## config.mk

```make
export PLATFORM = ihp-sg13g2
export DESIGN_NAME = fetch_unit_flat
export DESIGN_NICKNAME = d
export VERILOG_FILES = /design/src/rtl/fetch_unit_if.sv /design/src/rtl/fetch_unit.sv /design/src/flat_wrapper.sv
export SDC_FILE = /design/constraint.sdc
export NUM_CORES = 1
export LEC_CHECK = 0
export ABC_AREA = 1
export BUFFER_PORTS_ARGS = -buffer_cell sg13g2_buf_4
export CAP_MARGIN = 10
export CORE_ASPECT_RATIO = 0.75
export CORE_MARGIN = 20
export CORE_UTILIZATION = 61
export DETAILED_ROUTE_END_ITERATION = 16
export PLACE_DENSITY = 0.95
export SYNTH_ARGS = -nofsm -noshare
export SYNTH_HDL_FRONTEND = slang
export SYNTH_SLANG_ARGS = --single-unit
```

## constraint.sdc

```tcl
create_clock -name clk -period 6.65 [get_ports clk]
set_clock_uncertainty 0.15 [all_clocks]
set_input_delay 0.3325 -clock clk [delete_from_list [all_inputs] [get_ports clk]]
set_output_delay 0.3325 -clock clk [all_outputs]
set_load 0.05 [all_outputs]
```

## src/rtl/fetch_unit_if.sv

```systemverilog
// Fetch-stage bundle: PC/IR outputs toward imem and decode, redirect inputs from decode.
// FETCH_PERF_CNT_EN adds the fetch/redirect counter outputs.
interface fetch_if;
    logic [31:0] pc_o;
    logic [31:0] instr_i;
    logic        stall_i;
    logic        branch_taken_i;
    logic [31:0] branch_offset_i;
    logic        jump_i;
    logic [25:0] jump_target_i;
    logic        jr_i;
    logic [31:0] jr_addr_i;
    logic [31:0] instr_o;
    logic [31:0] ir_pc_o;
    logic        instr_valid_o;
    logic        halted_o;
`ifdef FETCH_PERF_CNT_EN
    logic [31:0] fetch_cnt_o;
    logic [31:0] redirect_cnt_o;

    modport master (
        output pc_o, instr_o, ir_pc_o, instr_valid_o, halted_o, fetch_cnt_o, redirect_cnt_o,
        input  instr_i, stall_i, branch_taken_i, branch_offset_i, jump_i, jump_target_i,
               jr_i, jr_addr_i
    );
    modport slave (
        input  pc_o, instr_o, ir_pc_o, instr_valid_o, halted_o, fetch_cnt_o, redirect_cnt_o,
        output instr_i, stall_i, branch_taken_i, branch_offset_i, jump_i, jump_target_i,
               jr_i, jr_addr_i
    );
`else
    modport master (
        output pc_o, instr_o, ir_pc_o, instr_valid_o, halted_o,
        input  instr_i, stall_i, branch_taken_i, branch_offset_i, jump_i, jump_target_i,
               jr_i, jr_addr_i
    );
    modport slave (
        input  pc_o, instr_o, ir_pc_o, instr_valid_o, halted_o,
        output instr_i, stall_i, branch_taken_i, branch_offset_i, jump_i, jump_target_i,
               jr_i, jr_addr_i
    );
`endif
endinterface

```

## src/rtl/fetch_unit.sv

```systemverilog
// PC + instruction register feeding decode; resolves jr/jump/branch redirects, halts on bad PC.
// Latency 1 cycle pc_o->instr_o; stall_i freezes PC/IR, each redirect costs one bubble.
// FETCH_PERF_CNT_EN (optional) adds fetch and redirect counters.
module fetch_unit #(
    parameter logic [31:0] RESET_PC   = 32'h0000_0000,
    parameter int          IMEM_DEPTH = 8
) (
    input logic      clk,
    input logic      reset,
    fetch_if.master  fif
);
    localparam logic [32:0] PC_LIMIT = 33'd4 << IMEM_DEPTH;

    typedef enum logic [1:0] {FILL, RUN, HALT} state_t;

    state_t      state;
    logic [31:0] pc;
    logic [31:0] ir;
    logic [31:0] ir_pc;
    logic        valid;
    logic        halted;

    logic [31:0] seq_pc;
    logic [31:0] ir_pc_plus4;
    logic [31:0] next_pc;
    logic        redirect;
    logic        next_bad;
    logic        load_ir;
    logic        take_redirect;

    always_comb begin
        seq_pc      = pc + 32'd4;
        ir_pc_plus4 = ir_pc + 32'd4;
        redirect    = valid && (fif.jr_i || fif.jump_i || fif.branch_taken_i);
        next_pc     = seq_pc;
        if (valid && fif.jr_i)
            next_pc = fif.jr_addr_i;
        else if (valid && fif.jump_i)
            next_pc = {ir_pc_plus4[31:28], fif.jump_target_i, 2'b00};
        else if (valid && fif.branch_taken_i)
            next_pc = ir_pc_plus4 + (fif.branch_offset_i << 2);
        next_bad      = (next_pc[1:0] != 2'b00) || ({1'b0, next_pc} >= PC_LIMIT);
        load_ir       = (state == FILL) ||
                        (state == RUN && !fif.stall_i && !redirect && !next_bad);
        take_redirect = (state == RUN) && !fif.stall_i && redirect && !next_bad;
    end

    always_ff @(posedge clk) begin
        if (reset) begin
            state  <= FILL;
            pc     <= RESET_PC;
            ir     <= 32'h0;
            ir_pc  <= RESET_PC;
            valid  <= 1'b0;
            halted <= 1'b0;
        end else begin
            case (state)
                FILL: begin
                    ir    <= fif.instr_i;
                    ir_pc <= pc;
                    valid <= 1'b1;
                    pc    <= seq_pc;
                    state <= RUN;
                end
                RUN: begin
                    if (!fif.stall_i) begin
                        if (next_bad) begin
                            // PC stays at the last good address so the fault can be inspected
                            valid  <= 1'b0;
                            halted <= 1'b1;
                            state  <= HALT;
                        end else if (redirect) begin
                            pc    <= next_pc;
                            valid <= 1'b0;
                        end else begin
                            ir    <= fif.instr_i;
                            ir_pc <= pc;
                            valid <= 1'b1;
                            pc    <= next_pc;
                        end
                    end
                end
                default: begin
                    valid  <= 1'b0;
                    halted <= 1'b1;
                end
            endcase
        end
    end

    assign fif.pc_o          = pc;
    assign fif.instr_o       = ir;
    assign fif.ir_pc_o       = ir_pc;
    assign fif.instr_valid_o = valid;
    assign fif.halted_o      = halted;

`ifdef FETCH_PERF_CNT_EN
    logic [31:0] fetch_cnt;
    logic [31:0] redirect_cnt;

    always_ff @(posedge clk) begin
        if (reset) begin
            fetch_cnt    <= 32'h0;
            redirect_cnt <= 32'h0;
        end else begin
            if (load_ir)
                fetch_cnt <= fetch_cnt + 32'd1;
            if (take_redirect)
                redirect_cnt <= redirect_cnt + 32'd1;
        end
    end

    assign fif.fetch_cnt_o    = fetch_cnt;
    assign fif.redirect_cnt_o = redirect_cnt;
`else
    logic unused_cnt;
    assign unused_cnt = load_ir ^ take_redirect;
`endif
endmodule

```

## src/flat_wrapper.sv

```systemverilog
// flat-port wrapper written by rule: the top's interface ports become plain ports
module fetch_unit_flat 
#(
    parameter logic [31:0] RESET_PC   = 32'h0000_0000,
    parameter int          IMEM_DEPTH = 8
)
  (clk, reset, fif_pc_o, fif_instr_o, fif_ir_pc_o, fif_instr_valid_o, fif_halted_o, fif_instr_i, fif_stall_i, fif_branch_taken_i, fif_branch_offset_i, fif_jump_i, fif_jump_target_i, fif_jr_i, fif_jr_addr_i);
  fetch_if fif_i ();
  input logic clk;
  input logic reset;
  output wire logic [$bits(fif_i.pc_o)-1:0] fif_pc_o;
  output wire logic [$bits(fif_i.instr_o)-1:0] fif_instr_o;
  output wire logic [$bits(fif_i.ir_pc_o)-1:0] fif_ir_pc_o;
  output wire logic [$bits(fif_i.instr_valid_o)-1:0] fif_instr_valid_o;
  output wire logic [$bits(fif_i.halted_o)-1:0] fif_halted_o;
  input wire logic [$bits(fif_i.instr_i)-1:0] fif_instr_i;
  input wire logic [$bits(fif_i.stall_i)-1:0] fif_stall_i;
  input wire logic [$bits(fif_i.branch_taken_i)-1:0] fif_branch_taken_i;
  input wire logic [$bits(fif_i.branch_offset_i)-1:0] fif_branch_offset_i;
  input wire logic [$bits(fif_i.jump_i)-1:0] fif_jump_i;
  input wire logic [$bits(fif_i.jump_target_i)-1:0] fif_jump_target_i;
  input wire logic [$bits(fif_i.jr_i)-1:0] fif_jr_i;
  input wire logic [$bits(fif_i.jr_addr_i)-1:0] fif_jr_addr_i;
  assign fif_pc_o = fif_i.pc_o;
  assign fif_instr_o = fif_i.instr_o;
  assign fif_ir_pc_o = fif_i.ir_pc_o;
  assign fif_instr_valid_o = fif_i.instr_valid_o;
  assign fif_halted_o = fif_i.halted_o;
  assign fif_i.instr_i = fif_instr_i;
  assign fif_i.stall_i = fif_stall_i;
  assign fif_i.branch_taken_i = fif_branch_taken_i;
  assign fif_i.branch_offset_i = fif_branch_offset_i;
  assign fif_i.jump_i = fif_jump_i;
  assign fif_i.jump_target_i = fif_jump_target_i;
  assign fif_i.jr_i = fif_jr_i;
  assign fif_i.jr_addr_i = fif_jr_addr_i;
  fetch_unit #(.RESET_PC(RESET_PC), .IMEM_DEPTH(IMEM_DEPTH)) u_core (.clk(clk), .reset(reset), .fif(fif_i));
endmodule
```

* After elaboration in Yosys (flattened, before gate mapping)
Index checks and enable logic that the tools add are counted.
** Storage, ports and cells
- Bits in writable memories :: 0
- Memories :: 0
- Latch bits :: 0
- Input port bits :: 128
- Flip-flop bits (word level) :: 100
- Output and inout port bits :: 98
- Word-level logic and storage cells :: 54
- Memory bits (read-only) :: 0
** Operators by class
- $lt $le $gt $ge :: 1
- Divide/modulo/power cells :: 0
- Shift-type cells :: 0
- Reduce and logical (&&, ||, !) cells :: 14
- Bitwise gates (word level) :: 1
- Multipliers :: 0
- Mux-type cells :: 24
- Add/subtract/negate cells :: 3
- Eq/ne operators :: 5
** Operator list (count)
- $mux 32 :: 11
- $pmux 32 s2 :: 3
- $add 32x3->32 const B :: 2
- $add 32x32->32 :: 1
- $ge 32x11->1 const B :: 1
- $reduce_and 3->1 :: 3
- $ne 2x2->1 const B :: 3
- $mux 1 :: 5
- $logic_and 1x1->1 :: 4
- $mux 2 :: 2
- $pmux 1 s2 :: 2
- $pmux 2 s2 :: 1
- $reduce_and 4->1 :: 1
- $reduce_bool 2->1 :: 2
- $logic_or 1x1->1 :: 3
- $eq 2x1->1 const B :: 1
- $logic_not 2->1 :: 1
- $ne 2x1->1 const B :: 1
- $not 1->1 :: 1

* Longest topological paths before layout
Gate-level depths: netlist of the first run.
- Word-level depth :: 10
- Gate-level depth with buffers :: 47
- Depth with buffers taken out :: 45

* Worst setup path after synthesis of the first run
OpenSTA, ideal clock, no wires.
- Kind :: register to register
- From :: register u_core.ir_pc[2], in the netlist u_core.fif.ir_pc_o[2]
- To :: register u_core.ir[4], in the netlist u_core.fif.instr_o[4]
- Path slack :: 2.577 ns
- Buffers on the path :: 5
- Arrival :: 3.804 ns
- Required time :: 6.381 ns
- Clock period less this slack :: 4.073 ns
- Cell stages (with the launch flop) :: 43
- Library setup time :: 0.119 ns
- Cell sequence :: dfrbpq_1 buf_8 nand3_1 nor2_2 nand3_1 nor2_2 nand2_2 nor2_2 nand4_1 nor2_2 nand2_2 nor2_2 nand2_2 nor2_2 nand2_2 nor2_2 nand3_1 nand3b_1 [7 not listed] nand2_2 nand2_2 nand2_2 nand2_1 nand2_1 nand2_1 nand2_2 nand2_1 nand2_2 nor2_2 nand3_1 nand2_2 nand3_1 buf_4 buf_16 buf_16 nand2b_1 nor2b_2
** Between the ends
- Cells in the longest elaborated chain, start to end :: 9
** Ends and longest elaborated chain
- from (decl) :: RTL line fetch_unit.sv:19 : logic [31:0] ir_pc;
- from (signal assigned) :: RTL line fetch_unit.sv:60 : ir_pc <= pc;
- from (signal assigned) :: RTL line fetch_unit.sv:77 : ir_pc <= pc;
- $add 32x3->32 * :: RTL line fetch_unit.sv:33 : ir_pc_plus4 = ir_pc + 32'd4;
- $add 32x32->32 :: RTL line fetch_unit.sv:41 : next_pc = ir_pc_plus4 + (fif.branch_offset_i << 2);
- $mux 32 :: RTL line fetch_unit.sv:40 : else if (valid && fif.branch_taken_i)
- $mux 32 * :: RTL line fetch_unit.sv:38 : else if (valid && fif.jump_i)
- $mux 32 * :: RTL line fetch_unit.sv:36 : if (valid && fif.jr_i)
- $ge 32x11->1 * :: RTL line fetch_unit.sv:42 : next_bad = (next_pc[1:0] != 2'b00) || ({1'b0, next_pc} >= PC_LIMIT);
- $logic_or 1x1->1 * :: RTL line fetch_unit.sv:42
- $ne 2x2->1 (no source line) *
- $reduce_and 4->1 (no source line) *
- to (signal assigned) :: RTL line fetch_unit.sv:59 : ir <= fif.instr_i;
- to (signal assigned) :: RTL line fetch_unit.sv:76 : ir <= fif.instr_i;
- to (decl) :: RTL line fetch_unit.sv:18 : logic [31:0] ir;
Mark *: on every way between the ends. The rest lies on a longest branch, timed or not.
A chain may end at the register's enable or synchronous reset.

* Worst setup path after layout of the first run
- From :: register u_core.ir_pc[2], in the netlist u_core.fif.ir_pc_o[2]
- To :: register u_core.ir_pc[19], in the netlist u_core.fif.ir_pc_o[19]
** Between the ends
- Cells in the longest elaborated chain, start to end :: 9
** Ends and longest elaborated chain (RTL line)
- $add 32x3->32 * :: fetch_unit.sv:33
- $add 32x32->32 :: fetch_unit.sv:41
- $mux 32 :: fetch_unit.sv:40
- $mux 32 * :: fetch_unit.sv:38
- $mux 32 * :: fetch_unit.sv:36
- $ge 32x11->1 * :: fetch_unit.sv:42
- $logic_or 1x1->1 * :: fetch_unit.sv:42
- $ne 2x2->1 (no source line) *
- $reduce_and 4->1 (no source line) *
Marks and branches as above.

==> results of run 1 <==
## cell usage after synthesis, drive strengths merged
| cell type | instances |
|---|---|
| tiehi | 1 |
| nand2 | 311 |
| nor2b | 86 |
| a21oi | 107 |
| and3 | 1 |
| nand4 | 68 |
| or2 | 2 |
| buf | 69 |
| dfrbpq | 100 |
| o21ai | 59 |
| nand3 | 43 |
| xor2 | 3 |
| nor2 | 99 |
| nand3b | 2 |
| and2 | 1 |
| nor3 | 13 |
| a21o | 1 |
| xnor2 | 58 |
| nand2b | 73 |
| a22oi | 9 |
| inv | 178 |
| a221oi | 2 |
## state kept, by name (all words and copies together), names as in the netlist
signal,cells
u_core.state,2
u_core.fif.pc_o,32
u_core.fif.instr_o,32
u_core.fif.halted_o,1
u_core.fif.ir_pc_o,32
u_core.fif.instr_valid_o,1
## cell families (layout without fill, tap and decap cells)
family                 count (synthesis)  in the layout  synth area share
AO/OA/AOI/OAI                        178            178             0.107
XOR/XNOR                              61             61            0.0577
buffers and inverters                247            525             0.116
flip-flops                           100            100             0.319
other                                  1            100          0.000473
AND/OR/NAND/NOR                      699            699             0.400
## final timing paths
kind,start,endpoint,slack [ps],cells after the start
setup / recovery,u_core.fif.ir_pc_o[2]$_SDFFE_PP0P_,u_core.fif.ir_pc_o[19]$_SDFFE_PP0P_,1390,40
hold / removal,reset,u_core.fif.pc_o[3]$_SDFFE_PP0P_,50,2
setup reg to reg,u_core.fif.ir_pc_o[2]$_SDFFE_PP0P_,u_core.fif.ir_pc_o[19]$_SDFFE_PP0P_,1390,40
hold reg to reg,u_core.fif.pc_o[25]$_SDFFE_PP0P_,u_core.fif.pc_o[25]$_SDFFE_PP0P_,180,2
## cell type report
type                    instances  area [µm²]
multi-input cells             938        8680
flip-flops and latches        100        4900
fillers                       991        4180
repair buffers                318        3930
inverters                     178         973
clock buffers                  17         749
tie cells                     100         726
clock inverters                12        65.3
## critical path: cells and delay by family (launching register included)
family        cells  cell delay (ps)
xor+xnor          1              140
buf+inv           3              700
simple gates     36             3860
flops             1              280
## routing by layer
metal   track usage  up-vias  wire length (µm)
Metal1            -     4778                 -
Metal2        0.340     4171             19900
Metal3        0.204      501             17000
Metal4      0.00999        2              3070
Metal5            0        -                53
## cells in the final DEF, fill, tap and decap left out, types with 16 or more instances in the layout
| cell | count |
|---|---|
| o21ai_1 | 59 |
| nor2b_1 | 80 |
| xnor2_1 | 58 |
| dfrbpq_1 | 100 |
| a21oi_1 | 106 |
| nand4_1 | 68 |
| nand2b_1 | 44 |
| buf_1 | 95 |
| nor2_2 | 23 |
| nor2_1 | 76 |
| nand2_2 | 30 |
| nand2b_2 | 29 |
| tiehi | 100 |
| nand2_1 | 281 |
| buf_16 | 16 |
| inv_1 | 188 |
| nand3_1 | 43 |
| buf_4 | 223 |
## power by group
part	switching [mW]	internal, mW
registers	0.0437	0.912
logic	0.430	0.294
clock network	0.195	0.366
## metrics by stage
stage / cells / setup slack (ps)
floorplan: 1385 / 2580
global placement: 1634 / 1620
detailed placement: 1634 / 1430
CTS: 1663 / 1400
global route: 1663 / 776
finish: 1663 / 1390
==> parameters.txt, run 1 <==
Parameter                              Value

Floorplan
  Tap Count    0
  Count of standard-cell rows    35
  Number of I/O pins    226
  Floorplan Core Area    24200 µm²
  Die Span X    223 µm
  Initial core utilization    0.635
  Die area    39600 µm²
  DIE HEIGHT    177 µm

Placed design
  Routability Congestion    0.587
  Number of port buffers    223
  Placement Cell Area    19200 µm²
  HPWL after detailed placement    33000 µm

GRT
  Total gr overflow    0
  Maximum number of pins on one net before global-route repair    17
  Wire length of the first global-routing pass    61800 µm
  Number of global-route vias before repair    9203
  Number of antenna violations at the first check in global routing    0
  Total global routing track utilization    0.134

Detailed routing
  Iteration count of the initial detailed-routing pass    5
  Final Routed Wirelength    40000 µm
  DR iter-0 viols    514
  Antenna viol nets, final    0
  Routed vias/inst    5.68
  Wirelength per Cell    24.1 µm
  Number of DRC violations after detailed routing    0
  Vias    9452

STA
  Max-slew headroom at the worst pin    0.848
  Fmax    190 MHz
  Number of failing setup endpoints in the final timing report    0
  Unrepaired setup endpoints after global routing    no
  Part of the cycle the worst path needs    0.790
  Final Hold Violating Endpoints    0
  Period minus WS final    5260 ps
  Slew @ Worst Pin    382 ps
  Max Slew Vio Count    0
  Total Negative Setup Slacks    0 ps
  Pins over their fanout limit    1
  Final hold slack    47.5 ps

Layout
  Fraction of the core area covered by cells at the end of the flow    0.827
  Number of antenna repair diodes    0
  Final non-filler cell area    20000 µm²
  Signed area change from the synthesized netlist to the final layout    30.3%
  Final net count    1781
  Share of final-layout standard cells stronger than drive strength 1    0.202

Worst setup path
  CP max-delay cell    dfrbpq_1
  Required time of the critical path    6680 ps
  Startpoint-to-endpoint class of the critical path    reg -> reg
  Largest incremental delay on the critical path    280 ps
  Arrival @ worst endpoint    5280 ps
  Type of element launching the critical path    flip-flop
  Worst Setup End Kind    flip-flop
  Largest fanout on the critical path    8
  Most frequent cell on the critical path    nand2_2

Clocking
  Hold buffer count at CTS    0
  CTS Sinks    100
  Clk Latency, worst-skew pair    300 ps
  Clock slew at the register clock pins of the worst setup and hold paths    30 ps
  Post CTS Setup Buffer Count    0
  CTS H-tree depth    4
  CTS tree    done
  Number of buffers created by CTS    17
  Resize count post-CTS    0
  Root buffer cell    buf_8
  Worst-case clock buffer depth    2

Synthesis
  Count of warnings emitted by yosys    1
  Cell Area, Synth    15400 µm²
  Number of distinct standard cells referenced by the synthesized netlist    33
  Yosys reg bits    100
  Instance count of the mapped netlist    1286
  Ranking of synthesized cells by area    dfrbpq_1 (32%), nand2_1 (13%), a21oi_1 (6.3%), inv_1 (6.2%), xnor2_1 (5.5%)
  Sequential cell area fraction in the yosys report    0.319
  Average cell area after synthesis    11.9 µm²
  Synth top area share    0.319
  Cell taking the most area after synthesis    dfrbpq_1

Run status
  Status    finished with violations
  Violated checks    fanout limit

Power and ir drop
  Pwr/cell area    112 nW/µm²
  Peak ir drop on the vdd network    5.78 mV
  Power, Total    2.24 mW
  Leakage power total    424 nW

Flow run
  Max-cap violation count    0

Hold path
  Worst hold-check path type    in -> reg
(Power assumes the default switching activity.)
==> inputs of run 2 (changes only) <==
Settings changed: ABC_AREA 1 to 0, CORE_UTILIZATION 61 to 54, PLACE_DENSITY 0.95 to 0.88.
Clock period 6.65 ns to 4.4 ns, I/O delays scaled along.
==> parameters.txt, run 2 <==
Parameter                              Value

GRT
  Wire length of the first global-routing pass    81100 µm
  Number of global-route vias before repair    11800
  Total gr overflow    0
  Total global routing track utilization    0.127
  Maximum number of pins on one net before global-route repair    17
  Number of antenna violations at the first check in global routing    0

Clocking
  Resize count post-CTS    0
  CTS H-tree depth    4
  Worst-case clock buffer depth    2
  CTS Sinks    100
  Root buffer cell    buf_8
  Clk Latency, worst-skew pair    300 ps
  CTS tree    done
  Clock slew at the register clock pins of the worst setup and hold paths    30 ps
  Number of buffers created by CTS    17

Worst setup path
  Arrival @ worst endpoint    4040 ps
  Crit path to    u_core.fif.instr_o[3]$_SDFFE_PP0P_
  Buffer and inverter count on the worst path    3
  CP max-delay cell    or4_1
  Top cell family by delay on the critical path    simple AND/OR/NAND/NOR gates
  Worst path cell trace    buf_1 -> and3_1 -> a221oi_1 -> or4_1 -> nor2_1 -> o21ai_1 -> a22oi_1 -> nand4_1 -> nand2_1 -> xnor2_1 -> a221oi_1 -> nand4_1 -> or4_1 -> nor4_2 -> a21oi_2 -> buf_4 -> buf_1 -> mux2_1
  Worst-case register-to-register setup slack    390 ps
  Worst flop-to-flop path startpoint    u_core.fif.ir_pc_o[4]$_SDFFE_PP0P_
  Startpoint-to-endpoint class of the critical path    reg -> reg
  Largest incremental delay on the critical path    330 ps
  Critical path depth    18
  First element of the critical path    u_core.fif.ir_pc_o[4]$_SDFFE_PP0P_
  Type of element launching the critical path    flip-flop
  Endpoint of the most critical register-to-register path    u_core.fif.instr_o[3]$_SDFFE_PP0P_
  Required time of the critical path    4430 ps
  Worst Setup End Kind    flip-flop
  Worst reg-to-reg path cell count    18
  Largest fanout on the critical path    8

Synthesis
  Cell taking the most area after synthesis    dfrbpq_1
  Cell Area, Synth    20100 µm²
  Ranking of synthesized cells by area    dfrbpq_1 (24%), mux2_1 (6.8%), o21ai_1 (5.9%), xnor2_1 (5.8%), nor2b_1 (5.2%)
  Leading register cell type out of synthesis    dfrbpq_1
  Average cell area after synthesis    12.8 µm²
  Count of warnings emitted by yosys    1
  Yosys reg bits    100
  Top cell types by occurrence after synthesis    o21ai_1 (132), nor2_1 (121), nor2b_1 (116)
  Synth top area share    0.243
  Most repeated cell in the gate-level netlist after synthesis    o21ai_1
  Number of distinct standard cells referenced by the synthesized netlist    37
  Instance count of the mapped netlist    1571
  Sequential cell area fraction in the yosys report    0.243

Layout
  Signed area change from the synthesized netlist to the final layout    19.7%
  Area taken by flip-flops and latches    4900 µm²
  Final net count    1988
  Layout fillers    1803
  Leading cell type in the layout, fill and taps excluded    buf_4
  Number of antenna repair diodes    0
  Multi-input gate area in the final layout    12800 µm²
  Share of final-layout standard cells stronger than drive strength 1    0.145
  Top library cells by usage in the layout, fill and taps aside    buf_4 (225), buf_1 (133), o21ai_1 (132)

STA
  Period minus WS final    4010 ps
  Max-slew headroom at the worst pin    0.794
  Pins over their fanout limit    1
  Slew @ Worst Pin    517 ps
  Part of the cycle the worst path needs    0.911
  Max Slew Vio Count    0
  Fmax    249 MHz
  Post-route worst setup slack    390 ps
  Final Hold Violating Endpoints    0
  Number of failing setup endpoints in the final timing report    0
  Unrepaired setup endpoints after global routing    no
  Total Negative Setup Slacks    0 ps

Floorplan
  Tap Count    0
  DIE HEIGHT    207 µm
  Floorplan Core Area    36200 µm²
  Initial core utilization    0.557
  Die area    54500 µm²
  Count of standard-cell rows    43
  Number of I/O pins    226
  Die Span X    263 µm

Flow run
  Max-cap violation count    0

Power and ir drop
  Leakage power total    923 nW
  Peak ir drop on the vdd network    5.51 mV
  Pwr/cell area    122 nW/µm²

Detailed routing
  Wirelength per Cell    28.7 µm
  Metal4 wire len    3990 µm
  Iteration count of the initial detailed-routing pass    5
  Amount of wire on Metal3 after detailed routing    24300 µm
  Vias    12200
  DR iter-0 viols    1025
  Final Routed Wirelength    53700 µm
  Sum of routed wire segments on Metal2    25200 µm
  Antenna viol nets, final    0
  Routed vias/inst    6.51
  Number of DRC violations after detailed routing    0

Placed design
  Routability Congestion    0.575
  HPWL after detailed placement    43900 µm
  Number of port buffers    223
  Worst setup slack before clock tree synthesis    278 ps

Hold path
  Worst hold-check path type    in -> reg

Run status
  Status    finished with violations
  Violated checks    fanout limit
[run 2: logic make-up (layout without fill, tap and decap cells)]
logic type / after synthesis / after routing / share of synthesized area
AOI/OAI and AO/OA: 361 / 361 / 0.188
xor gates and xnor gates: 103 / 103 / 0.0742
buffers and inverters: 272 / 472 / 0.121
DFF: 100 / 100 / 0.243
muxes: 76 / 76 / 0.0694
other: 1 / 100 / 0.000360
and+or+nand+nor: 658 / 658 / 0.304
[run 2: through the flow]
stage | cell area (µm²) | hold WS, ps | util | power (mW) | cells
4_1_cts | 24000 | 1.93 | 0.663 | 2.93 | 1862
3_5_place_dp | 23100 | 156 | 0.637 | 2.07 | 1825
3_3_place_gp | 23100 | 142 | 0.637 | 2.05 | 1825
5_1_grt | 24100 | 0.582 | 0.666 | 3.04 | 1870
2_1_floorplan | 20900 | 250 | - | 1.86 | 1670
6_report | 24100 | 32.1 | 0.666 | 2.94 | 1870
[run 2: how the worst min path moves through the flow]
stage / start / endpoint / slack, ps / cells after the start
after floorplan: u_core.state[1]$_SDFFE_PP0P_ / u_core.state[1]$_SDFFE_PP0P_ / 250 / 3
after global placement: u_core.fif.pc_o[0]$_SDFFE_PP0P_ / u_core.fif.pc_o[0]$_SDFFE_PP0P_ / 140 / 1
after detailed placement: u_core.fif.pc_o[0]$_SDFFE_PP0P_ / u_core.fif.pc_o[0]$_SDFFE_PP0P_ / 160 / 1
after CTS: fif_instr_i[26] / u_core.fif.instr_o[26]$_SDFFE_PP0P_ / 2 / 3
after global routing: fif_instr_i[14] / u_core.fif.instr_o[14]$_SDFFE_PP0P_ / 0.6 / 3
final: fif_instr_i[14] / u_core.fif.instr_o[14]$_SDFFE_PP0P_ / 30 / 3
[run 2: layout make-up]
class | instances | area share
clock buffer | 17 | 0.0311
clock inverter | 12 | 0.00271
inverter | 63 | 0.0142
multi-input combinational | 1198 | 0.531
sequential | 100 | 0.203
tie | 100 | 0.0301
timing repair buffer | 380 | 0.188
[run 2: timing repair]
action                                  in CTS  in global routing
endpoints found under the hold margin        8                  7
setup buffers                                0                  1
hold buffers                                 8                  7
endpoints found under the setup margin       0                 85
[run 2: routing by layer]
| layer | vias to the layer above | share of wire | global-route usage |
|---|---|---|---|
| Metal1 | 5961 | - | - |
| Metal2 | 5456 | 0.47 | 0.305 |
| Metal3 | 734 | 0.45 | 0.207 |
| Metal4 | 20 | 0.074 | 0.00528 |
| Metal5 | - | 0.0041 | 0.000631 |
[run 2: report_power, final]
part           internal (mW)  total, mW  switching, mW
logic                  0.316      0.736          0.420
registers               1.30       1.34         0.0402
clock network          0.553      0.856          0.303
[run 2: worst register-to-register path: stages, from the launching register on]
cell	delay, ps
dfrbpq_1	270
buf_1	190
and3_1	270
a221oi_1	130
or4_1	300
nor2_1	190
o21ai_1	110
a22oi_1	230
nand4_1	320
nand2_1	140
xnor2_1	120
a221oi_1	160
nand4_1	200
or4_1	330
nor4_2	170
a21oi_2	110
buf_4	130
buf_1	190
mux2_1	180
